The PDK used here is IHP SG13G2 with a modified .lib file: the timing, capacitance and power values were changed, while the .lef, .gds and wire RC files are unchanged. All results below are for the modified .lib, and differ from what the original PDK gives.

<file path="config.mk">
export PLATFORM = ihp-sg13g2
export DESIGN_NAME = regfile_scoreboard
export DESIGN_NICKNAME = d
export VERILOG_FILES = /design/src/rtl/regfile_scoreboard_pkg.sv /design/src/rtl/pending_ctr.sv /design/src/rtl/regfile_scoreboard.sv
export SDC_FILE = /design/constraint.sdc
export NUM_CORES = 1
export LEC_CHECK = 0
export ABC_AREA = 1
export BUFFER_PORTS_ARGS = -buffer_cell sg13g2_buf_2
export CORE_ASPECT_RATIO = 1.1
export CORE_UTILIZATION = 60
export DETAILED_ROUTE_END_ITERATION = 12
export HOLD_SLACK_MARGIN = 0.02
export LIB_FILES = /design/modified/sg13g2_stdcell_typ_1p20V_25C.lib
export PLACE_DENSITY = 0.87
export SLEW_MARGIN = 20
export SYNTH_ARGS = -nofsm -noshare
export SYNTH_HDL_FRONTEND = slang
export SYNTH_SLANG_ARGS = --single-unit
</file>
<file path="constraint.sdc">
create_clock -name clk -period 1.5 [get_ports clk]
set_input_delay 0.15 -clock clk [delete_from_list [all_inputs] [get_ports clk]]
set_output_delay 0.15 -clock clk [all_outputs]
set_load 0.01 [all_outputs]
</file>
<file path="src/rtl/regfile_scoreboard_pkg.sv">
// Shared sizing constants for the register file and its pending-write scoreboard.
package regfile_scoreboard_pkg;
  localparam int DATA_WIDTH = 16;
  localparam int NUM_REGS   = 8;
  localparam int REG_W      = 3;
  localparam int CNT_W      = 2;
  localparam logic [CNT_W-1:0] CNT_MAX = 2'd3;
endpackage

</file>
<file path="src/rtl/pending_ctr.sv">
// Saturating up/down counter of in-flight writes for one register.
module pending_ctr
  import regfile_scoreboard_pkg::*;
(
  input  logic             clk,
  input  logic             rst,
  input  logic             inc,
  input  logic             dec,
  output logic [CNT_W-1:0] count,
  output logic             underflow
);

  // A retire against an empty counter is flagged but never wraps.
  assign underflow = dec && (count == '0);

  always_ff @(posedge clk) begin
    if (rst) begin
      count <= '0;
    end else if (inc && !dec && count != CNT_MAX) begin
      count <= count + 1'b1;
    end else if (dec && !inc && count != '0) begin
      count <= count - 1'b1;
    end
  end

endmodule

</file>
<file path="src/rtl/regfile_scoreboard.sv">
// 8x16 register file with per-register pending-write scoreboard and issue stall.
// Optional writeback-to-read bypass is enabled by defining REGFILE_BYPASS_EN.
module regfile_scoreboard
  import regfile_scoreboard_pkg::*;
(
  input  logic                  clk,
  input  logic                  rst,
  input  logic [REG_W-1:0]      read1RegSel,
  input  logic [REG_W-1:0]      read2RegSel,
  input  logic                  read1En,
  input  logic                  read2En,
  input  logic                  issueValid,
  input  logic                  issueWriteEn,
  input  logic [REG_W-1:0]      issueWriteReg,
  input  logic                  writeEn,
  input  logic [REG_W-1:0]      writeRegSel,
  input  logic [DATA_WIDTH-1:0] writeData,
  output logic [DATA_WIDTH-1:0] read1Data,
  output logic [DATA_WIDTH-1:0] read2Data,
  output logic                  stall,
  output logic                  err
);

  logic [DATA_WIDTH-1:0] regs [NUM_REGS];
  logic [CNT_W-1:0]      cnt  [NUM_REGS];
  logic [NUM_REGS-1:0]   underflow;
  logic                  haz1, haz2, issue_accept;

  always_ff @(posedge clk) begin
    if (rst) begin
      for (int i = 0; i < NUM_REGS; i++) regs[i] <= '0;
    end else if (writeEn) begin
      regs[writeRegSel] <= writeData;
    end
  end

  always_comb begin
    read1Data = regs[read1RegSel];
    read2Data = regs[read2RegSel];
    haz1      = read1En && (cnt[read1RegSel] != '0);
    haz2      = read2En && (cnt[read2RegSel] != '0);
`ifdef REGFILE_BYPASS_EN
    // The last outstanding write retiring this cycle resolves the hazard.
    if (writeEn && writeRegSel == read1RegSel) begin
      read1Data = writeData;
      if (cnt[read1RegSel] == 2'd1) haz1 = 1'b0;
    end
    if (writeEn && writeRegSel == read2RegSel) begin
      read2Data = writeData;
      if (cnt[read2RegSel] == 2'd1) haz2 = 1'b0;
    end
`endif
  end

  assign stall = issueValid && (haz1 || haz2 || (issueWriteEn && cnt[issueWriteReg] == CNT_MAX));
  assign issue_accept = issueValid && !stall && issueWriteEn;

  for (genvar i = 0; i < NUM_REGS; i++) begin : g_ctr
    pending_ctr u_ctr (
      .clk       (clk),
      .rst       (rst),
      .inc       (issue_accept && issueWriteReg == REG_W'(i)),
      .dec       (writeEn && writeRegSel == REG_W'(i)),
      .count     (cnt[i]),
      .underflow (underflow[i])
    );
  end

  always_ff @(posedge clk) begin
    if (rst) err <= 1'b0;
    else     err <= |underflow;
  end

endmodule

</file>
<file path="ihp-sg13g2_excerpts/config.mk">
# Excerpt of ihp-sg13g2/config.mk
# The design's config.mk overrides what is set with ?=.
export DONT_USE_CELLS += \
sg13g2_lgcp_1 \
sg13g2_sighold \
sg13g2_slgcp_1 \
sg13g2_dfrbp_2
export CORE_MARGIN ?= 17.5
export PLACE_DENSITY ?= 0.65
export MIN_ROUTING_LAYER    ?= Metal2
export MAX_ROUTING_LAYER    ?= Metal5
</file>
<file path="ihp-sg13g2_excerpts/tech.lef">
# Excerpt of ihp-sg13g2/lef/sg13g2_tech.lef
LAYER Metal1
  TYPE ROUTING ;
  DIRECTION HORIZONTAL ;
  PITCH 0.42 ;
  WIDTH 0.16 ;
END Metal1
LAYER Metal2
  TYPE ROUTING ;
  DIRECTION VERTICAL ;
  PITCH 0.48 ;
  WIDTH 0.20 ;
END Metal2
LAYER Metal3
  TYPE ROUTING ;
  DIRECTION HORIZONTAL ;
  PITCH 0.42 ;
  WIDTH 0.20 ;
END Metal3
LAYER Metal4
  TYPE ROUTING ;
  DIRECTION VERTICAL ;
  PITCH 0.48 ;
  WIDTH 0.20 ;
END Metal4
LAYER Metal5
  TYPE ROUTING ;
  DIRECTION HORIZONTAL ;
  PITCH 0.42 ;
  WIDTH 0.20 ;
END Metal5
# Excerpt of ihp-sg13g2/lef/sg13g2_stdcell.lef
SITE CoreSite
  CLASS CORE ;
  SIZE 0.48 BY 3.78 ;
END CoreSite
</file>
<file path="ihp-sg13g2_excerpts/setRC.tcl">
# Excerpt of ihp-sg13g2/setRC.tcl
# Resistance in kohm and capacitance in pF, per um of wire. Final timing uses extracted values instead.
set_layer_rc -layer Metal2 -resistance 2.53519E-03 -capacitance 1.69121E-04
set_layer_rc -layer Metal3 -resistance 1.54329E-03 -capacitance 1.82832E-04
set_layer_rc -layer Metal4 -resistance 6.31424E-04 -capacitance 1.66454E-04
set_layer_rc -layer Metal5 -resistance 6.84051E-04 -capacitance 8.57431E-05
set_wire_rc -signal -resistance 2.07259E-03 -capacitance 1.73072E-04
set_wire_rc -clock -resistance 2.48603E-03 -capacitance 1.44812E-04
</file>
<file path="ihp-sg13g2_excerpts/modified/cells.lib">
/* modified .lib (not the original values) */
/* Excerpt of the modified library that the flow read. It holds, for a selection of cell families,
   the type with the most instances after synthesis of run 1. Some cells of the worst setup path
   after layout of run 1 are included. Delay tables are given for some arcs of that path, cut to the
   rows and columns near its slews and loads. Of an arc's conditions, only those that set its delay
   on the path are kept. The other tables are samples, cut to their first index points. Other cells,
   attributes and tables are omitted. */
/* /design/modified/sg13g2_stdcell_typ_1p20V_25C.lib (modified) */
library (sg13g2_stdcell_typ_1p20V_25C) {
  delay_model : table_lookup;
  capacitive_load_unit (1,pf);
  leakage_power_unit : "1pW";
  time_unit : "1ns";
  voltage_unit : "1V";
  nom_voltage : 1.2;
  power_lut_template (POWER_7x7ds1) {
    variable_1 : input_transition_time;
    variable_2 : total_output_net_capacitance;
  }
  lu_table_template (TIMING_DELAY_7x7ds1) {
    variable_1 : input_net_transition;
    variable_2 : total_output_net_capacitance;
  }
  power_lut_template (passive_POWER_7x1ds1) {
    variable_1 : input_transition_time;
  }
  cell (sg13g2_a21oi_1) {
    area : 9.072;
    cell_leakage_power : 161.413;
    pin (Y) {
      direction : "output";
      function : "!((A1*A2)+B1)";
    }
    pin (A1) {
      direction : "input";
      capacitance : 0.00421949;
      rise_capacitance : 0.00418029;
      fall_capacitance : 0.00425869;
    }
    pin (A2) {
      direction : "input";
      capacitance : 0.00426929;
      rise_capacitance : 0.00433415;
      fall_capacitance : 0.00420442;
    }
    pin (B1) {
      direction : "input";
      capacitance : 0.00402961;
      rise_capacitance : 0.00412832;
      fall_capacitance : 0.00393091;
    }
  }
  cell (sg13g2_a21oi_2) {
    area : 14.5152;
    pin (Y) {
      direction : "output";
      function : "!((A1*A2)+B1)";
      timing () {
        related_pin : "B1";
        timing_sense : negative_unate;
        timing_type : combinational;
        when : "(A1 * !A2)";
        cell_fall (TIMING_DELAY_7x7ds1) {
          index_1 ("0.0186, 0.0966");
          index_2 ("0.001, 0.0468");
          values ( \
            "0.019239, 0.0709534", \
            "0.0378839, 0.115188" \
          );
        }
      }
    }
    pin (A1) {
      direction : "input";
      capacitance : 0.00813826;
      rise_capacitance : 0.00806135;
      fall_capacitance : 0.00821514;
    }
    pin (A2) {
      direction : "input";
      capacitance : 0.00851239;
      rise_capacitance : 0.0086399;
      fall_capacitance : 0.00838488;
    }
    pin (B1) {
      direction : "input";
      capacitance : 0.00789615;
      rise_capacitance : 0.00809431;
      fall_capacitance : 0.00769798;
    }
  }
  cell (sg13g2_and2_1) {
    area : 9.072;
    cell_leakage_power : 254.579;
    pin (X) {
      direction : "output";
      function : "(A*B)";
      timing () {
        related_pin : "A";
        timing_sense : positive_unate;
        timing_type : combinational;
        cell_rise (TIMING_DELAY_7x7ds1) {
          index_1 ("0.0186, 0.0966, 0.174");
          index_2 ("0.001, 0.0234");
          values ( \
            "0.053038, 0.108066", \
            "0.0787898, 0.134596", \
            "0.0956888, 0.152156" \
          );
        }
      }
    }
    pin (A) {
      direction : "input";
      capacitance : 0.00269511;
      rise_capacitance : 0.00269703;
      fall_capacitance : 0.00269318;
    }
    pin (B) {
      direction : "input";
      capacitance : 0.00268829;
      rise_capacitance : 0.00274487;
      fall_capacitance : 0.0026317;
    }
  }
  cell (sg13g2_buf_1) {
    area : 7.2576;
    cell_leakage_power : 206.293;
    pin (X) {
      direction : "output";
      function : "A";
    }
    pin (A) {
      direction : "input";
      capacitance : 0.00344035;
      rise_capacitance : 0.00348495;
      fall_capacitance : 0.00339576;
    }
  }
  cell (sg13g2_buf_2) {
    area : 9.072;
    pin (X) {
      direction : "output";
      function : "A";
      timing () {
        related_pin : "A";
        timing_sense : positive_unate;
        timing_type : combinational;
        cell_rise (TIMING_DELAY_7x7ds1) {
          index_1 ("0.0186, 0.0966, 0.174");
          index_2 ("0.001, 0.0468, 0.078");
          values ( \
            "0.0599931, 0.135036, 0.181865", \
            "0.100054, 0.176254, 0.223031", \
            "0.125974, 0.203759, 0.250608" \
          );
        }
      }
    }
    pin (A) {
      direction : "input";
      capacitance : 0.00398128;
      rise_capacitance : 0.00404776;
      fall_capacitance : 0.00391479;
    }
  }
  cell (sg13g2_dfrbpq_1) {
    area : 48.9888;
    cell_leakage_power : 643.25;
    pin (Q) {
      direction : "output";
      function : "IQ";
      timing () {
        related_pin : "CLK";
        timing_sense : non_unate;
        timing_type : rising_edge;
        cell_rise (TIMING_DELAY_7x7ds1) {
          index_1 ("0.0186, 0.0966, 0.174");
          index_2 ("0.001, 0.0234, 0.039");
          values ( \
            "0.161001, 0.228203, 0.272818", \
            "0.199699, 0.267493, 0.312228", \
            "0.226139, 0.293807, 0.338531" \
          );
        }
      }
    }
    pin (CLK) {
      direction : "input";
      capacitance : 0.00276968;
      rise_capacitance : 0.00296935;
      fall_capacitance : 0.00253673;
      internal_power () {
        rise_power (passive_POWER_7x1ds1) {
          index_1 ("0.0186, 0.0966, 0.174");
          values ( \
            "0.00972118, 0.00938124, 0.00940447" \
          );
        }
      }
    }
    pin (D) {
      direction : "input";
      capacitance : 0.00141962;
      rise_capacitance : 0.00140953;
      fall_capacitance : 0.00142972;
    }
    pin (RESET_B) {
      direction : "input";
      capacitance : 0.00508666;
      rise_capacitance : 0.00509659;
      fall_capacitance : 0.00507838;
    }
    ff (IQ,IQN) {
      clear : "RESET_B'";
      clocked_on : "CLK";
      next_state : "D";
    }
  }
  cell (sg13g2_inv_1) {
    area : 5.4432;
    cell_leakage_power : 115.926;
    pin (Y) {
      direction : "output";
      function : "!(A)";
    }
    pin (A) {
      direction : "input";
      capacitance : 0.00412913;
      rise_capacitance : 0.00420365;
      fall_capacitance : 0.00405462;
    }
  }
  cell (sg13g2_inv_2) {
    area : 7.2576;
    pin (Y) {
      direction : "output";
      function : "!(A)";
      timing () {
        related_pin : "A";
        timing_sense : negative_unate;
        timing_type : combinational;
        cell_fall (TIMING_DELAY_7x7ds1) {
          index_1 ("0.0186, 0.0966, 0.174");
          index_2 ("0.001, 0.0468, 0.078");
          values ( \
            "0.018514, 0.0766836, 0.113587", \
            "0.0366134, 0.125456, 0.165893", \
            "0.0459696, 0.161773, 0.209305" \
          );
        }
      }
    }
    pin (A) {
      direction : "input";
      capacitance : 0.00817183;
      rise_capacitance : 0.00831802;
      fall_capacitance : 0.00802562;
    }
  }
  cell (sg13g2_mux2_1) {
    area : 18.144;
    cell_leakage_power : 320.241;
    pin (X) {
      direction : "output";
      function : "(!S*A0)+(S*A1)";
      timing () {
        related_pin : "A0";
        timing_sense : positive_unate;
        timing_type : combinational;
        cell_rise (TIMING_DELAY_7x7ds1) {
          index_1 ("0.174, 0.3294");
          index_2 ("0.001, 0.0234");
          values ( \
            "0.116029, 0.176139", \
            "0.14521, 0.206519" \
          );
        }
      }
    }
    pin (A0) {
      direction : "input";
      capacitance : 0.0040596;
      rise_capacitance : 0.00412159;
      fall_capacitance : 0.0039976;
    }
    pin (A1) {
      direction : "input";
      capacitance : 0.00421153;
      rise_capacitance : 0.00427327;
      fall_capacitance : 0.00414979;
    }
    pin (S) {
      direction : "input";
      capacitance : 0.00737345;
      rise_capacitance : 0.00744102;
      fall_capacitance : 0.00730588;
    }
  }
  cell (sg13g2_nand2_1) {
    area : 7.2576;
    cell_leakage_power : 107.244;
    pin (Y) {
      direction : "output";
      function : "!(A*B)";
      timing () {
        related_pin : "A";
        timing_sense : negative_unate;
        timing_type : combinational;
        cell_rise (TIMING_DELAY_7x7ds1) {
          index_1 ("0.0186, 0.0966, 0.174");
          index_2 ("0.001, 0.0234");
          values ( \
            "0.0186288, 0.0712254", \
            "0.0358386, 0.106201", \
            "0.044427, 0.133913" \
          );
        }
      }
      internal_power () {
        related_pin : "B";
        rise_power (POWER_7x7ds1) {
          index_1 ("0.0186, 0.0966, 0.174");
          index_2 ("0.001, 0.0234, 0.039");
          values ( \
            "0.00115089, 0.00123794, 0.00122338", \
            "0.00106088, 0.00115762, 0.00116069", \
            "0.00112952, 0.00112124, 0.00114313" \
          );
        }
      }
    }
    pin (A) {
      direction : "input";
      capacitance : 0.00317452;
      rise_capacitance : 0.0032204;
      fall_capacitance : 0.00312864;
    }
    pin (B) {
      direction : "input";
      capacitance : 0.00327593;
      rise_capacitance : 0.00340563;
      fall_capacitance : 0.00314622;
    }
  }
  cell (sg13g2_nor2_1) {
    area : 7.2576;
    cell_leakage_power : 117.751;
    pin (Y) {
      direction : "output";
      function : "!(A+B)";
    }
    pin (A) {
      direction : "input";
      capacitance : 0.00456102;
      rise_capacitance : 0.00451827;
      fall_capacitance : 0.00460377;
    }
    pin (B) {
      direction : "input";
      capacitance : 0.00437859;
      rise_capacitance : 0.00448915;
      fall_capacitance : 0.00426801;
    }
  }
  cell (sg13g2_nor2_2) {
    area : 10.8864;
    pin (Y) {
      direction : "output";
      function : "!(A+B)";
      timing () {
        related_pin : "B";
        timing_sense : negative_unate;
        timing_type : combinational;
        cell_rise (TIMING_DELAY_7x7ds1) {
          index_1 ("0.0186, 0.0966");
          index_2 ("0.001, 0.0234, 0.039");
          values ( \
            "0.0245381, 0.0784606, 0.11453", \
            "0.0407521, 0.105261, 0.142141" \
          );
        }
      }
    }
    pin (A) {
      direction : "input";
      capacitance : 0.00870498;
      rise_capacitance : 0.0086364;
      fall_capacitance : 0.00877356;
    }
    pin (B) {
      direction : "input";
      capacitance : 0.00840648;
      rise_capacitance : 0.00862668;
      fall_capacitance : 0.00818626;
    }
  }
  cell (sg13g2_o21ai_1) {
    area : 9.072;
    cell_leakage_power : 345.727;
    pin (Y) {
      direction : "output";
      function : "!((A1+A2)*B1)";
      timing () {
        related_pin : "A2";
        timing_sense : negative_unate;
        timing_type : combinational;
        cell_rise (TIMING_DELAY_7x7ds1) {
          index_1 ("0.0186, 0.0966");
          index_2 ("0.001, 0.0234");
          values ( \
            "0.0707654, 0.2618", \
            "0.106356, 0.30491" \
          );
        }
      }
      internal_power () {
        related_pin : "B1";
        rise_power (POWER_7x7ds1) {
          index_1 ("0.0186, 0.0966");
          index_2 ("0.001, 0.0234, 0.039");
          values ( \
            "0.00146722, 0.00191215, 0.00190555", \
            "0.00133435, 0.00170767, 0.00174143" \
          );
        }
      }
    }
    pin (A1) {
      direction : "input";
      capacitance : 0.00485503;
      rise_capacitance : 0.00498842;
      fall_capacitance : 0.00472164;
    }
    pin (A2) {
      direction : "input";
      capacitance : 0.00481046;
      rise_capacitance : 0.00507966;
      fall_capacitance : 0.00454127;
    }
    pin (B1) {
      direction : "input";
      capacitance : 0.00462187;
      rise_capacitance : 0.00475145;
      fall_capacitance : 0.00449228;
    }
  }
  cell (sg13g2_tiehi) {
    area : 7.2576;
    cell_leakage_power : 136.455;
    pin (L_HI) {
      direction : "output";
      function : "1";
    }
  }
}
</file>
# results with the modified .lib
# After elaboration in Yosys (flattened, before gate mapping)
# Memories as Yosys holds them, arrays and structs flattened.
# Cells that the tools add are included.
[totals]
register_bits = 17
ramBits = 128
in_bits = 35
word_cells = 199
n_memories = 1
[op_classes]
n_addsub = 16
order_cmp = 3
eq_ne = 23
mux = 33
bitwise_logic = 3
reduce_logical = 111
[memory_table]
columns = ["memory", "depth", "word_bits", "read_ports", "rd_clocked_by_memory_dff", "wr", "line", "rtl"]
rows = [
  ["regs", 8, 16, 2, 0, 8, "regfile_scoreboard.sv:24", "logic [DATA_WIDTH-1:0] regs [NUM_REGS];"],
]
[op_table]
columns = ["cell", "n"]
rows = [
  ["1-bit logical AND", 62],
  ["2-bit two-way mux", 22],
  ["2-bit nonzero test", 18],
  ["3-bit equality test, second input constant", 8],
  ["2-bit binary-select mux with 3-bit select", 3],
  ["1-bit zero test", 17],
  ["2-bit by 1-bit adder with 2-bit output, second input constant", 8],
  ["2-bit zero test", 8],
  ["16-bit two-way mux", 1],
  ["2-bit inequality test, second input constant", 8],
  ["16-bit OR reduction", 1],
  ["2-bit by 1-bit subtractor with 2-bit output, second input constant", 8],
  ["3-bit by 2-bit equality test with 1-bit output, second input constant", 4],
  ["4-bit >= comparator, second input constant", 3],
  ["3-bit inverter with 4-bit output", 3],
  ["8-bit OR reduction", 1],
  ["3-bit by 1-bit equality test with 1-bit output, second input constant", 2],
  ["3-bit zero test", 2],
  ["1-bit two-way mux", 6],
  ["3-bit two-way mux", 1],
  ["2-bit equality test, second input constant", 1],
  ["1-bit logical OR", 2],
]

# Logic depth before layout (Yosys ltp)
# Gate-level depths: netlist of run 1.
[depth]
word_depth = 18
ltp_mapped = 16

# By module
# Synthesis of run 1 repeated with hierarchy kept, for this count alone.
[hier_totals]
hier_cells = 1261
hier_area_um2 = 17411.0
[by_module_without_submodules]
columns = ["module", "n_inst", "cells_per_inst", "area_per_inst_um2", "seq_area_each_um2"]
rows = [
  ["regfile_scoreboard", 1, 1085, 15103.1, 6319.6],
  ["pending_ctr", 8, 22, 288.5, 98.0],
]

# Least setup slack after synthesis of run 1
# No wires, ideal clock.
[synth_path]
path_kind = "reg-to-reg"
startpoint = "reg g_ctr[7].u_ctr.count[0]"
endpoint = "reg g_ctr[4].u_ctr.count[0]"
setup_ns = 0.120
arrival_time_ns = 1.038
required_time_ns = 1.380
setup_slack_ns = 0.342
path_stages_with_launch = 14
synth_period_minus_slack_ns = 1.158
cell_sequence = "dfrbpq_1 -> inv_1 -> nor2_1 -> nor2_2 -> nand2_2 -> nand2_2 -> nand2_2 -> nor2b_2 -> nor3_2 -> buf_8 -> nand4_1 -> nand2_1 -> nand2_1 -> nor2b_1"
[synth_between]
elab_chain_len = 16
word_cells_on_any_way = 29
cone_classes = "eq/ne: 1; mux: 10; reduce/logical: 18"
[synth_lines]
columns = ["element", "line", "rtl"]
rows = [
  ["start: declaration", "pending_ctr.sv:9", "output logic [CNT_W-1:0] count,"],
  ["start signal: assignment", "pending_ctr.sv:20", "count <= count + 1'b1;"],
  ["start signal: assignment", "pending_ctr.sv:22", "count <= count - 1'b1;"],
  ["2-bit binary-select mux with 3-bit select (on tied branches)", "regfile_scoreboard.sv:40, regfile_scoreboard.sv:41", ""],
  ["2-bit two-way mux (on tied branches) (2 in series)", "regfile_scoreboard.sv:40, regfile_scoreboard.sv:41", ""],
  ["2-bit nonzero test (on tied branches)", "regfile_scoreboard.sv:40, regfile_scoreboard.sv:41", ""],
  ["1-bit logical AND (on tied branches)", "regfile_scoreboard.sv:40, regfile_scoreboard.sv:41", ""],
  ["1-bit logical OR", "regfile_scoreboard.sv:55", "assign stall = issueValid && (haz1 || haz2 || (issueWriteEn && cnt[issueWriteReg] == CNT_MAX));"],
  ["1-bit logical OR (*)", "regfile_scoreboard.sv:55", ""],
  ["1-bit logical AND (*)", "regfile_scoreboard.sv:55", ""],
  ["1-bit zero test (*)", "regfile_scoreboard.sv:56", "assign issue_accept = issueValid && !stall && issueWriteEn;"],
  ["1-bit logical AND (*) (2 in series)", "regfile_scoreboard.sv:56", ""],
  ["1-bit logical AND (*)", "regfile_scoreboard.sv:62", ".inc (issue_accept && issueWriteReg == REG_W'(i)),"],
  ["1-bit zero test", "pending_ctr.sv:21", "end else if (dec && !inc && count != '0) begin"],
  ["1-bit logical AND (2 in series)", "pending_ctr.sv:21", ""],
  ["2-bit nonzero test (no source line)", "n/a", ""],
  ["end signal: assignment", "pending_ctr.sv:20", ""],
  ["end signal: assignment", "pending_ctr.sv:22", ""],
  ["end: declaration", "pending_ctr.sv:9", ""],
]
# Mark *: on every way between the ends. The rest lies on a longest branch, timed or not. The select of a mux whose other input is x is not followed.
# A chain may end at the register's enable or synchronous reset.

# Use of the excerpt's cells after synthesis of run 1
[synth_cells_by_type]
columns = ["cell", "n", "area_um2"]
rows = [
  ["o21ai_1", 256, 2322.4],
  ["nand2_1", 201, 1458.8],
  ["inv_1", 156, 849.1],
  ["dfrbpq_1", 145, 7103.4],
  ["a21oi_1", 136, 1233.8],
  ["nor2_1", 108, 783.8],
  ["buf_1", 39, 283.0],
  ["mux2_1", 32, 580.6],
  ["nor2_2", 18, 196.0],
  ["buf_2", 18, 163.3],
  ["inv_2", 4, 29.0],
  ["and2_1", 2, 18.1],
  ["tiehi", 1, 7.3],
  ["other types (13)", 101, 1157.5],
  ["total", 1217, 16186.2],
]

# Slew, load and delay along the final worst setup path of run 1
# Extracted parasitics: loads include the wires, and delays are computed at the effective capacitance, not at the whole load.
[layout_launch]
path_kind = "reg-to-output"
launch_clk_at_ns = 0.4815
[layout_path_arcs]
columns = ["cell", "arc", "edges", "wire_delay_in_ns", "in_slew_ns", "fanout", "load_pF", "arc_delay_ns", "t_out_ns"]
rows = [
  ["dfrbpq_1", "CLK -> Q", "rise -> rise", 0.0000, 0.0275, 1, 0.0096, 0.1912, 0.6727],
  ["inv_2", "A -> Y", "rise -> fall", 0.0001, 0.0499, 3, 0.0249, 0.0622, 0.7349],
  ["nor2_2", "B -> Y", "fall -> rise", 0.0005, 0.0524, 1, 0.0120, 0.0603, 0.7957],
  ["a21oi_2", "B1 -> Y", "rise -> fall", 0.0002, 0.0691, 1, 0.0094, 0.0437, 0.8396],
  ["o21ai_1", "A2 -> Y", "fall -> rise", 0.0001, 0.0851, 1, 0.0182, 0.2526, 1.0924],
  ["mux2_1", "A0 -> X", "rise -> rise", 0.0006, 0.2657, 1, 0.0174, 0.1775, 1.2704],
  ["buf_2", "A -> X", "rise -> rise", 0.0005, 0.0744, 1, 0.0213, 0.1220, 1.3930],
]
[layout_capture]
arrival_time_ns = 1.3936
required_time_ns = 1.3500
setup_slack_ns = -0.0436

# results with the modified .lib
==> results.py, run 1 <==
metrics = {
    "global_route": {
        "grt_pass1_vias": 8877,
        "antenna_found_initial": 0,
        "gr-total-overflow": 0,
        "grt_first_pass_wirelength_mm": 62.1,
        "grt_start_max_net_pins": 17,
        "grt.total_usage_pct": 13.8,
    },
    "synth": {
        "ys_seq_elements": 145,
        "synth_top_cell_area_share_pct": 43.9,
        "synth-seq-area-share_pct": 43.9,
        "synth.area.top_cells": "sg13g2_dfrbpq_1 44%, sg13g2_o21ai_1 14%, sg13g2_nand2_1 9.0%",
        "postSynth.topFlopCell": "sg13g2_dfrbpq_1",
        "synth.cell_area_mm2": 0.0162,
        "post_synth_num_cell_types": 26,
        "postSynthCellCount": 1217,
        "synth_top_cell_by_area": "sg13g2_dfrbpq_1",
        "count_of_warnings_emitted_by_yosys": 1,
        "syn_area_per_cell_um2": 13.3,
    },
    "routing": {
        "drt_first_pass_iters": 5,
        "wl_per_cell_um": 26.7,
        "vias": 9890,
        "drtAntennaViolNets": 0,
        "routed_wl_mm": 42.0,
        "drt_iter0_drc": 1019,
        "detail_route.drc_violations": 0,
        "vias_per_cell": 6.29,
    },
    "placed_design": {
        "portBuffers": 68,
        "post-dp-hpwl_mm": 29.7,
        "dpl.cell_count": 1473,
        "globalplace.congestion": 0.530,
    },
    "cts": {
        "clockRootBuffer": "sg13g2_buf_8",
        "clockBufferDepth": 3,
        "cts_max_level": 5,
        "cts_sinks": 145,
        "number_of_buffers_added_by_the_clock_tree_synthesis_step": 49,
        "cts.clk_slew.worst_paths_ps": 30,
        "cts_tree": "built",
        "clkLatencyLatePin_ps": 480,
    },
    "critical_path": {
        "cp-end-kind": "primary output",
        "cpPeakStageDelay_ps": 250,
        "cpMaxStageDelayCell": "sg13g2_o21ai_1",
        "crit_chain": "inv_2, nor2_2, a21oi_2, o21ai_1, mux2_1, buf_2",
        "critPathKind": "reg2out",
        "critical_path.n_buffers_inverters": 2,
        "regToRegSetupSlack_ps": 130,
        "cp.arrival_ps": 1390,
        "setup.worst_path.start_class": "register",
        "worst-r2r-cell-count": 12,
        "rr_endpoint": "g_ctr[6].u_ctr.count[1]$_SDFFE_PP0P_",
        "cp.required_ps": 1350,
        "critical-path-top-delay-family": "compound AO/OA/AOI/OAI gates",
        "path_max_fanout": 3,
        "crit-reg2reg-launch": "g_ctr[6].u_ctr.count[1]$_SDFFE_PP0P_",
    },
    "min_path": {
        "cell_depth_of_the_worst_min_delay_path": 5,
        "worstHoldPathType": "in2reg",
        "hold_path.startpoint": "writeRegSel[0]",
        "end_point_of_the_most_critical_hold_path": "g_ctr[6].u_ctr.count[1]$_SDFFE_PP0P_",
    },
    "layout": {
        "layout_stage_area_growth_over_the_synthesis_result_pct": 25.5,
        "instances_no_fill": 1572,
        "top_library_cells_by_usage_in_the_layout_fill_and_taps_aside": "256 x sg13g2_o21ai_1, 198 x sg13g2_nand2_1, 145 x sg13g2_tiehi, 128 x sg13g2_dfrbpq_1",
        "final_layout_size_suffix_gt1_share_pct": 17.2,
        "layout_commonest_cell": "sg13g2_o21ai_1",
        "design.final.nets": 1594,
        "antenna_cells_inserted": 0,
    },
    "run": {
        "cap_violations": 0,
    },
    "power": {
        "sequential_share_of_power_pct": 46.0,
        "p_per_area_mw_per_mm2": 507,
        "power.share.combinational_pct": 8.5,
        "intPower_w": 0.00788,
        "switching_share_pct": 23.5,
        "power_frac_clock_pct": 45.4,
        "power_leakage_nw": 1080,
        "netSwitchingPower_w": 0.00242,
        "vdd_ir_drop_max_mv": 14.4,
    },
    "timing": {
        "max_slew.worst_pin.slew_ps": 376,
        "fin_setup_tns_ps": -43.6,
        "drv_fanout": 1,
        "finalCriticalPeriod_ps": 1540,
        "rsz0062_at_grt": "yes",
        "final_min_period_over_clock_period_pct": 103,
        "final_max_slew_viol_count": 0,
        "maxClockFrequency_mhz": 648,
        "finalHoldViolations": 0,
        "fin_skew_ps": 7.46,
        "setup_violations": 1,
        "final_critical_path_setup_slack_ps": -43.6,
        "relSlewSlack_pct": 85.0,
    },
    "floorplan": {
        "design.core.area_mm2": 0.0265,
        "die_w_um": 192,
        "dieArea_mm2": 0.0397,
        "design.portCount": 69,
        "fp-row-count": 45,
        "floorplan.die.height_um": 207,
        "initial_utilization_pct": 61.0,
        "tap-cell-count": 0,
    },
    "run_status": {
        "failed_checks": "fanout limit, setup timing",
        "result_of_the_run": "finished, violations left",
    },
}
[sequential cells by signal, indices dropped and copies added (netlist names)]
register / cells
err: 1
regs: 128
g_ctr.u_ctr.count: 16
[per-layer routing]
metal	global-route usage [%]	share of wire, %	wire, um	up-vias
Metal3	19.6	40	16700	772
Metal4	1.49	13	5450	23
Metal2	35.9	47	19700	4462
Metal1	-	-	-	4633
Metal5	0	0.41	172	-
[worst max path at each step]
| stage | from | end | slack [ps] | cells past startpoint |
|---|---|---|---|---|
| after global routing | regs[0][6]$_SDFFCE_PN0P_ | read2Data[6] | -150 | 6 |
| after detailed placement | issueWriteReg[0] | g_ctr[6].u_ctr.count[1]$_SDFFE_PP0P_ | 80 | 15 |
| after global placement | read1RegSel[2] | read1Data[14] | 110 | 9 |
| final | regs[0][6]$_SDFFCE_PN0P_ | read2Data[6] | -40 | 6 |
| after CTS | g_ctr[4].u_ctr.count[0]$_SDFFE_PP0P_ | stall | -4 | 9 |
| after floorplan | g_ctr[7].u_ctr.count[0]$_SDFFE_PP0P_ | g_ctr[4].u_ctr.count[0]$_SDFFE_PP0P_ | 340 | 13 |
[power groups by stage]
stage	clock network (W)	logic, W	registers (W)
floorplan	0	0.000510	0.00476
detailed placement	0	0.000785	0.00477
CTS	0.00468	0.000828	0.00473
finish	0.00468	0.000880	0.00474
global route	0.00487	0.000949	0.00474
global placement	0	0.000767	0.00477
[worst min-delay path, cell delays in order]
cell and delay, ps:
sg13g2_buf_2 90, sg13g2_nor3_1 70, sg13g2_nand3_1 40, sg13g2_nand2_1 40, sg13g2_nor2_1 50
[cells in the mapped netlist, types with 11 or more instances]
cell type and instances:
sg13g2_inv_1 156, sg13g2_nor2_1 108, sg13g2_nand2_1 201, sg13g2_nand3_1 36, sg13g2_buf_4 11, sg13g2_mux2_1 32, sg13g2_a21oi_1 136, sg13g2_dfrbpq_1 145
sg13g2_buf_1 39, sg13g2_buf_2 18, sg13g2_nor2_2 18, sg13g2_o21ai_1 256
[per-stage QoR]
stage               hold WS (ps)  worst slack, ps  total power, W  cell area, um2  utilization [%]
global route                57.8             -154          0.0106           20300             76.5
global placement             320              110         0.00554           18100             68.1
floorplan                    258              342         0.00527           17200                -
finish                      32.3            -43.6          0.0103           20300             76.5
CTS                         29.5            -3.54          0.0102           20000             75.5
detailed placement           322             75.9         0.00556           18100             68.1
[what timing repair did]
action                                 4_1_cts  5_1_grt
pin swaps                                    4       11
setup buffers                                3       13
gates resized for setup                     13       68
hold buffers                                19        0
endpoints found under the hold margin      134        0
setup endpoints to repair                    4       23
[cell families after synthesis]
family	Yosys count	synth area share, %
compound gates	395	22.2
other cells	1	0.0448
buf+inv	239	10.5
flops	145	43.9
mux	32	3.59
simple gates	405	19.8
[area by class of cell]
| type | count | area [um2] |
|---|---|---|
| clock buffers | 64 | 1610 |
| fillers | 1141 | 6220 |
| inverters | 164 | 996 |
| multi-input cells | 832 | 7470 |
| flip-flops and latches | 145 | 7130 |
| tie cells | 145 | 1050 |
| repair buffers | 222 | 2040 |
Power figures use the tool's default switching activity.
==> inputs of run 2 (changes only) <==
- CORE_ASPECT_RATIO: 1.1 -> unset
# results with the modified .lib
==> run 2 against run 1 <==
Compared with the run above: sequential cell count stayed put; via count decreased by 1.0%; combinational power up 3.3%; clock skew is 2.8 ps lower; clock power is essentially flat; design area grew 0.74%; maximum frequency rose by 4.5%; setup slack better by 66 ps; largest power group unchanged; critical path depth is the same; power is 0.19% higher; highest routed layer unchanged; critical path type unchanged; utilization increased by 0.37 points; the run ends with fanout limit unresolved.
==> results.py, run 2 (synthesis results as in run 1) <==
metrics = {
    "routing": {
        "detailroute.wirelength.metal3_mm": 17.5,
        "drt_first_pass_iters": 5,
        "detail_route.drc_violations": 0,
        "routed_wl_mm": 41.6,
        "vias_per_cell": 6.21,
        "drt_iter0_drc": 1060,
        "drtAntennaViolNets": 0,
        "routed_metal2_length_mm": 20.2,
        "metal4_wirelength_mm": 3.74,
        "vias": 9787,
        "wl_per_cell_um": 26.4,
    },
    "timing": {
        "final_max_slew_viol_count": 0,
        "maxClockFrequency_mhz": 677,
        "max_slew.worst_pin.slew_ps": 364,
        "relSlewSlack_pct": 85.5,
        "final_min_period_over_clock_period_pct": 98.5,
        "final_critical_path_setup_slack_ps": 22.3,
        "setup_violations": 0,
        "finalHoldViolations": 0,
        "drv_fanout": 1,
        "finalCriticalPeriod_ps": 1480,
        "fin_skew_ps": 4.63,
        "rsz0062_at_grt": "yes",
    },
    "global_route": {
        "antenna_found_initial": 0,
        "grt_pass1_vias": 9082,
        "grt_start_max_net_pins": 17,
        "grt_first_pass_wirelength_mm": 63.0,
        "gr-total-overflow": 0,
        "grt.total_usage_pct": 13.8,
    },
    "critical_path": {
        "cp.required_ps": 1350,
        "worst-r2r-cell-count": 12,
        "cp-endpoint": "read1Data[2]",
        "rr_endpoint": "g_ctr[0].u_ctr.count[1]$_SDFFE_PP0P_",
        "cpMaxStageDelayCell": "sg13g2_dfrbpq_1",
        "path_max_fanout": 3,
        "setup.worst_path.start_class": "register",
        "cp.arrival_ps": 1330,
        "cpPeakStageDelay_ps": 170,
        "crit_chain": "inv_1, a21oi_1, o21ai_1, o21ai_1, mux2_1, buf_2",
        "cp-end-kind": "primary output",
        "crit-reg2reg-launch": "g_ctr[0].u_ctr.count[0]$_SDFFE_PP0P_",
        "regToRegSetupSlack_ps": 90,
        "critPathKind": "reg2out",
        "top_cell_by_count_worst_path": "sg13g2_o21ai_1",
        "critPathLaunch": "regs[1][2]$_SDFFCE_PN0P_",
    },
    "placed_design": {
        "portBuffers": 68,
        "dp_slack_ps": 9.28,
        "post-dp-hpwl_mm": 29.9,
        "globalplace.congestion": 0.549,
    },
    "layout": {
        "largest_registers": "regs: 128 flops, g_ctr.u_ctr.count: 16 flops, err: 1 flops",
        "layout_stage_area_growth_over_the_synthesis_result_pct": 26.4,
        "largest_register_ffs": 128,
        "antenna_cells_inserted": 0,
        "postLayoutCoreUtil_pct": 76.9,
        "top_library_cells_by_usage_in_the_layout_fill_and_taps_aside": "256 x sg13g2_o21ai_1, 200 x sg13g2_nand2_1, 145 x sg13g2_tiehi, 128 x sg13g2_dfrbpq_1, 127 x sg13g2_inv_1",
        "layout_commonest_cell": "sg13g2_o21ai_1",
        "max_flop_register": "regs",
        "design.final.nets": 1598,
        "fillerInstances": 1085,
        "final_layout_size_suffix_gt1_share_pct": 18.0,
    },
    "floorplan": {
        "fp-row-count": 43,
        "design.portCount": 69,
        "die_w_um": 199,
        "floorplan.die.height_um": 199,
        "dieArea_mm2": 0.0397,
        "design.core.area_mm2": 0.0266,
        "initial_utilization_pct": 60.8,
        "tap-cell-count": 0,
    },
    "power": {
        "p_per_area_mw_per_mm2": 504,
        "vdd_ir_drop_max_mv": 9.32,
        "power_leakage_nw": 1100,
    },
    "cts": {
        "cts_max_level": 5,
        "number_of_buffers_added_by_the_clock_tree_synthesis_step": 49,
        "cts.clk_slew.worst_paths_ps": 30,
        "clockRootBuffer": "sg13g2_buf_8",
        "clockBufferDepth": 3,
        "clkLatencyLatePin_ps": 480,
        "cts_sinks": 145,
        "cts_tree": "built",
    },
    "run_status": {
        "failed_checks": "fanout limit",
        "result_of_the_run": "finished, violations left",
    },
    "run": {
        "cap_violations": 0,
    },
    "min_path": {
        "worstHoldPathType": "in2reg",
    },
}
[run 2: per-layer routing]
metal,GRT usage (%),share of wire [%]
Metal3,20.7,42
Metal4,0.727,9.0
Metal5,0,0.28
Metal2,35.3,49
[run 2: worst min path at each step]
stage,start,to,slack [ps],cells after the start
floorplan,writeData[0],regs[0][0]$_SDFFCE_PN0P_,260,2
global placement,g_ctr[5].u_ctr.count[1]$_SDFFE_PP0P_,g_ctr[5].u_ctr.count[1]$_SDFFE_PP0P_,330,2
detailed placement,g_ctr[5].u_ctr.count[1]$_SDFFE_PP0P_,g_ctr[5].u_ctr.count[1]$_SDFFE_PP0P_,330,2
finish,issueWriteReg[2],g_ctr[2].u_ctr.count[1]$_SDFFE_PP0P_,80,6
CTS,writeRegSel[0],regs[2][9]$_SDFFCE_PN0P_,50,6
global route,issueWriteReg[2],g_ctr[2].u_ctr.count[1]$_SDFFE_PP0P_,60,6
[run 2: power breakdown]
part           switching [W]  internal, W
combinational       0.000655     0.000254
clock                0.00173      0.00294
sequential         0.0000391      0.00470
[run 2: stage by stage]
step	power, W	cell area [um2]	instances	TNS [ps]	hold WS, ps
after floorplan	0.00527	17200	1361	0	258
after global placement	0.00557	18300	1489	0	328
after detailed placement	0.00559	18300	1490	0	329
after CTS	0.0103	20300	1571	0	52.9
after global routing	0.0106	20500	1576	-195	63.2
final	0.0103	20500	1576	0	80.6
[run 2: layout make-up]
type | instances | area, um2 | share of cell area [%]
flip-flops and latches | 145 | 7130 | 34.9
multi-input cells | 832 | 7470 | 36.5
inverters | 164 | 985 | 4.81
repair buffers | 226 | 2210 | 10.8
tie cells | 145 | 1050 | 5.14
clock buffers | 64 | 1610 | 7.88
[run 2: critical path, delay by kind of cell, from the launching register on]
kind	cells	cell delay, ps
AOI/OAI and AO/OA	3	330
DFF	1	170
muxes	1	160
buffers and inverters	2	190
[run 2: repair_timing]
item,in CTS,in global routing
pin swaps,0,9
setup endpoints to repair,3,23
setup buffers,0,5
hold buffers,17,0
hold endpoints to repair,130,0
gates resized for setup,17,56
==> inputs of run 3 (changes only) <==
- GPL_TIMING_DRIVEN: unset -> 0
- HOLD_SLACK_MARGIN: 0.02 -> 0.1
# results with the modified .lib
==> run 3 against run 2 <==
Compared with the run above: the flow finishes with violations (fanout limit, setup timing); critical path depth increased by 4; utilization grew 3.5 points; setup slack got worse by 82 ps; cell count up 2.6%; clock skew rose by 0.93 ps; sequential cell count unchanged; via count is 6.6% higher; register-to-register slack got worse by 60 ps; sequential share of layout area decreased by 1.5 points; largest cell class unchanged; largest power group unchanged.
==> results.py, run 3 (synthesis results as in run 1) <==
metrics = {
    "run_status": {
        "result_of_the_run": "finished, violations left",
        "failed_checks": "fanout limit, setup timing",
    },
    "routing": {
        "wl_per_cell_um": 28.2,
        "vias": 10400,
        "detail_route.drc_violations": 0,
        "detailroute.wirelength.metal3_mm": 18.6,
        "drt_iter0_drc": 1260,
        "drt_first_pass_iters": 5,
        "metal4_wirelength_mm": 6.34,
        "routed_wl_mm": 45.7,
        "drtAntennaViolNets": 0,
        "routed_metal2_length_mm": 20.3,
        "top_signal_layer_used": "Metal5",
        "vias_per_cell": 6.45,
    },
    "power": {
        "netSwitchingPower_w": 0.00248,
        "p_per_area_mw_per_mm2": 488,
        "power.share.combinational_pct": 9.9,
        "sequential_share_of_power_pct": 45.4,
        "power_leakage_nw": 1030,
        "switching_share_pct": 23.7,
        "fin_total_pwr_w": 0.0104,
        "vdd_ir_drop_max_mv": 9.60,
        "power_frac_clock_pct": 44.7,
        "intPower_w": 0.00797,
    },
    "global_route": {
        "gr-total-overflow": 0,
        "antenna_found_initial": 0,
        "grt.total_usage_pct": 14.0,
        "grt_first_pass_wirelength_mm": 63.1,
        "grt_start_max_net_pins": 17,
        "grt_pass1_vias": 9271,
    },
    "timing": {
        "setup_violations": 8,
        "relSlewSlack_pct": 86.3,
        "max_slew.worst_pin.slew_ps": 343,
        "finalCriticalPeriod_ps": 1560,
        "drv_fanout": 1,
        "final_max_slew_viol_count": 0,
        "fin_skew_ps": 5.56,
        "final_critical_path_setup_slack_ps": -59.3,
        "maxClockFrequency_mhz": 641,
        "hold-worst-slack_ps": 175,
        "finalHoldViolations": 0,
        "final_min_period_over_clock_period_pct": 104,
        "rsz0062_at_grt": "yes",
    },
    "cts": {
        "clockBufferDepth": 3,
        "clkLatencyLatePin_ps": 480,
        "cts_sinks": 145,
        "number_of_buffers_added_by_the_clock_tree_synthesis_step": 49,
        "cts_tree": "built",
        "cts_max_level": 5,
        "clockRootBuffer": "sg13g2_buf_8",
        "cts.clk_slew.worst_paths_ps": 30,
    },
    "critical_path": {
        "setup.worst_path.start_class": "primary input",
        "critical_path.n_buffers_inverters": 5,
        "cp.required_ps": 1820,
        "cpPeakStageDelay_ps": 510,
        "cpMaxStageDelayCell": "sg13g2_dlygate4sd3_1",
        "crit_chain": "buf_2, nand2_1, dlygate4sd3_1, nor3_1, inv_1, nor2_2, buf_2, buf_1, nand2_1, o21ai_1",
        "cp-end-kind": "register",
        "critPathKind": "in2reg",
        "cp.arrival_ps": 1880,
        "critical-path-top-delay-family": "buffers and inverters",
        "path_max_fanout": 8,
    },
    "layout": {
        "largest_registers": "regs: 128 flops, g_ctr.u_ctr.count: 16 flops, err: 1 flops",
        "seqCellArea_mm2": 0.00713,
        "layout_commonest_cell": "sg13g2_o21ai_1",
        "final_layout_size_suffix_gt1_share_pct": 21.3,
        "layout_stage_area_growth_over_the_synthesis_result_pct": 32.2,
        "max_flop_register": "regs",
        "multi_input_gate_area_in_the_final_layout_mm2": 0.00752,
        "fillerInstances": 945,
        "largest_register_ffs": 128,
        "antenna_cells_inserted": 0,
        "design.final.nets": 1639,
        "top_library_cells_by_usage_in_the_layout_fill_and_taps_aside": "256 x sg13g2_o21ai_1, 199 x sg13g2_nand2_1, 145 x sg13g2_tiehi, 129 x sg13g2_dfrbpq_1, 122 x sg13g2_a21oi_1",
    },
    "floorplan": {
        "tap-cell-count": 0,
        "die_w_um": 199,
        "dieArea_mm2": 0.0397,
        "initial_utilization_pct": 60.8,
        "design.core.area_mm2": 0.0266,
        "fp-row-count": 43,
        "floorplan.die.height_um": 199,
        "design.portCount": 69,
    },
    "run": {
        "cap_violations": 0,
    },
    "placed_design": {
        "globalplace.congestion": 0.578,
        "post-dp-hpwl_mm": 30.4,
        "portBuffers": 64,
    },
    "min_path": {
        "worstHoldPathType": "in2reg",
    },
}
run 3: cell types whose count changed in the layout (fill, tap and decap cells not counted), moves of 4 or more:
cell	previous run	this run
sg13g2_buf_4	7	24
sg13g2_nor2_1	104	98
sg13g2_inv_1	127	107
sg13g2_buf_8	43	62
sg13g2_buf_1	96	92
sg13g2_nor2_2	22	28
sg13g2_dlygate4sd3_1	17	31
sg13g2_buf_2	111	106
sg13g2_inv_2	32	50
run 3: power groups by stage:
stage / Clock [W] / Sequential, W / Combinational [W]
detailed placement: 0 / 0.00477 / 0.000825
finish: 0.00467 / 0.00474 / 0.00104
floorplan: 0 / 0.00476 / 0.000510
CTS: 0.00463 / 0.00473 / 0.000917
global placement: 0 / 0.00477 / 0.000771
global route: 0.00485 / 0.00474 / 0.00110
run 3: cell type report:
type                    instances  area share (%)
multi-input cells             832            35.1
flip-flops and latches        145            33.3
repair buffers                192            10.4
clock buffers                  64            7.54
tie cells                     145            4.92
inverters                     164            4.81
plain buffers                  75            3.90
run 3: worst paths after layout:
| check | from | end | slack (ps) | cells past startpoint |
|---|---|---|---|---|
| worst max register to register | g_ctr[0].u_ctr.count[1]$_SDFFE_PP0P_ | g_ctr[7].u_ctr.count[1]$_SDFFE_PP0P_ | 30 | 13 |
| worst min-delay path | issueWriteReg[0] | g_ctr[3].u_ctr.count[1]$_SDFFE_PP0P_ | 170 | 7 |
| worst max-delay path | writeEn | regs[7][7]$_SDFFCE_PN0P_ | -60 | 10 |
| worst min register to register | g_ctr[5].u_ctr.count[1]$_SDFFE_PP0P_ | g_ctr[5].u_ctr.count[1]$_SDFFE_PP0P_ | 320 | 2 |
run 3: what timing repair did:
item / in CTS / in global routing
hold buffers: 31 / 0
gates resized for setup: 80 / 131
setup buffers: 2 / 29
setup endpoints to repair: 44 / 62
hold endpoints to repair: 140 / 0
pin swaps: 3 / 29
run 3: tightest hold or removal path: stages:
cell	delay, ps
sg13g2_buf_2	130
sg13g2_nand2_2	100
sg13g2_nor2_1	60
sg13g2_nand3_1	60
sg13g2_nor2_1	30
sg13g2_a21oi_1	50
sg13g2_nor2_1	30
run 3: per-layer routing:
metal	global-route usage (%)	vias to the layer above
Metal2	33.9	4675
Metal5	0.116	-
Metal1	-	4743
Metal3	21.4	964
Metal4	2.04	49
run 3: stage by stage:
step / worst slack, ps / instance area, um2 / setup TNS, ps / std cells / utilization, %
after global routing: -76.6 / 21400 / -1240 / 1617 / 80.4
after global placement: -36.8 / 17800 / -304 / 1425 / 67.0
after floorplan: 342 / 17200 / 0 / 1361 / -
after CTS: 5.02 / 20700 / 0 / 1588 / 77.8
final: -59.3 / 21400 / -130 / 1617 / 80.4
after detailed placement: -517 / 18300 / -19870 / 1491 / 68.8
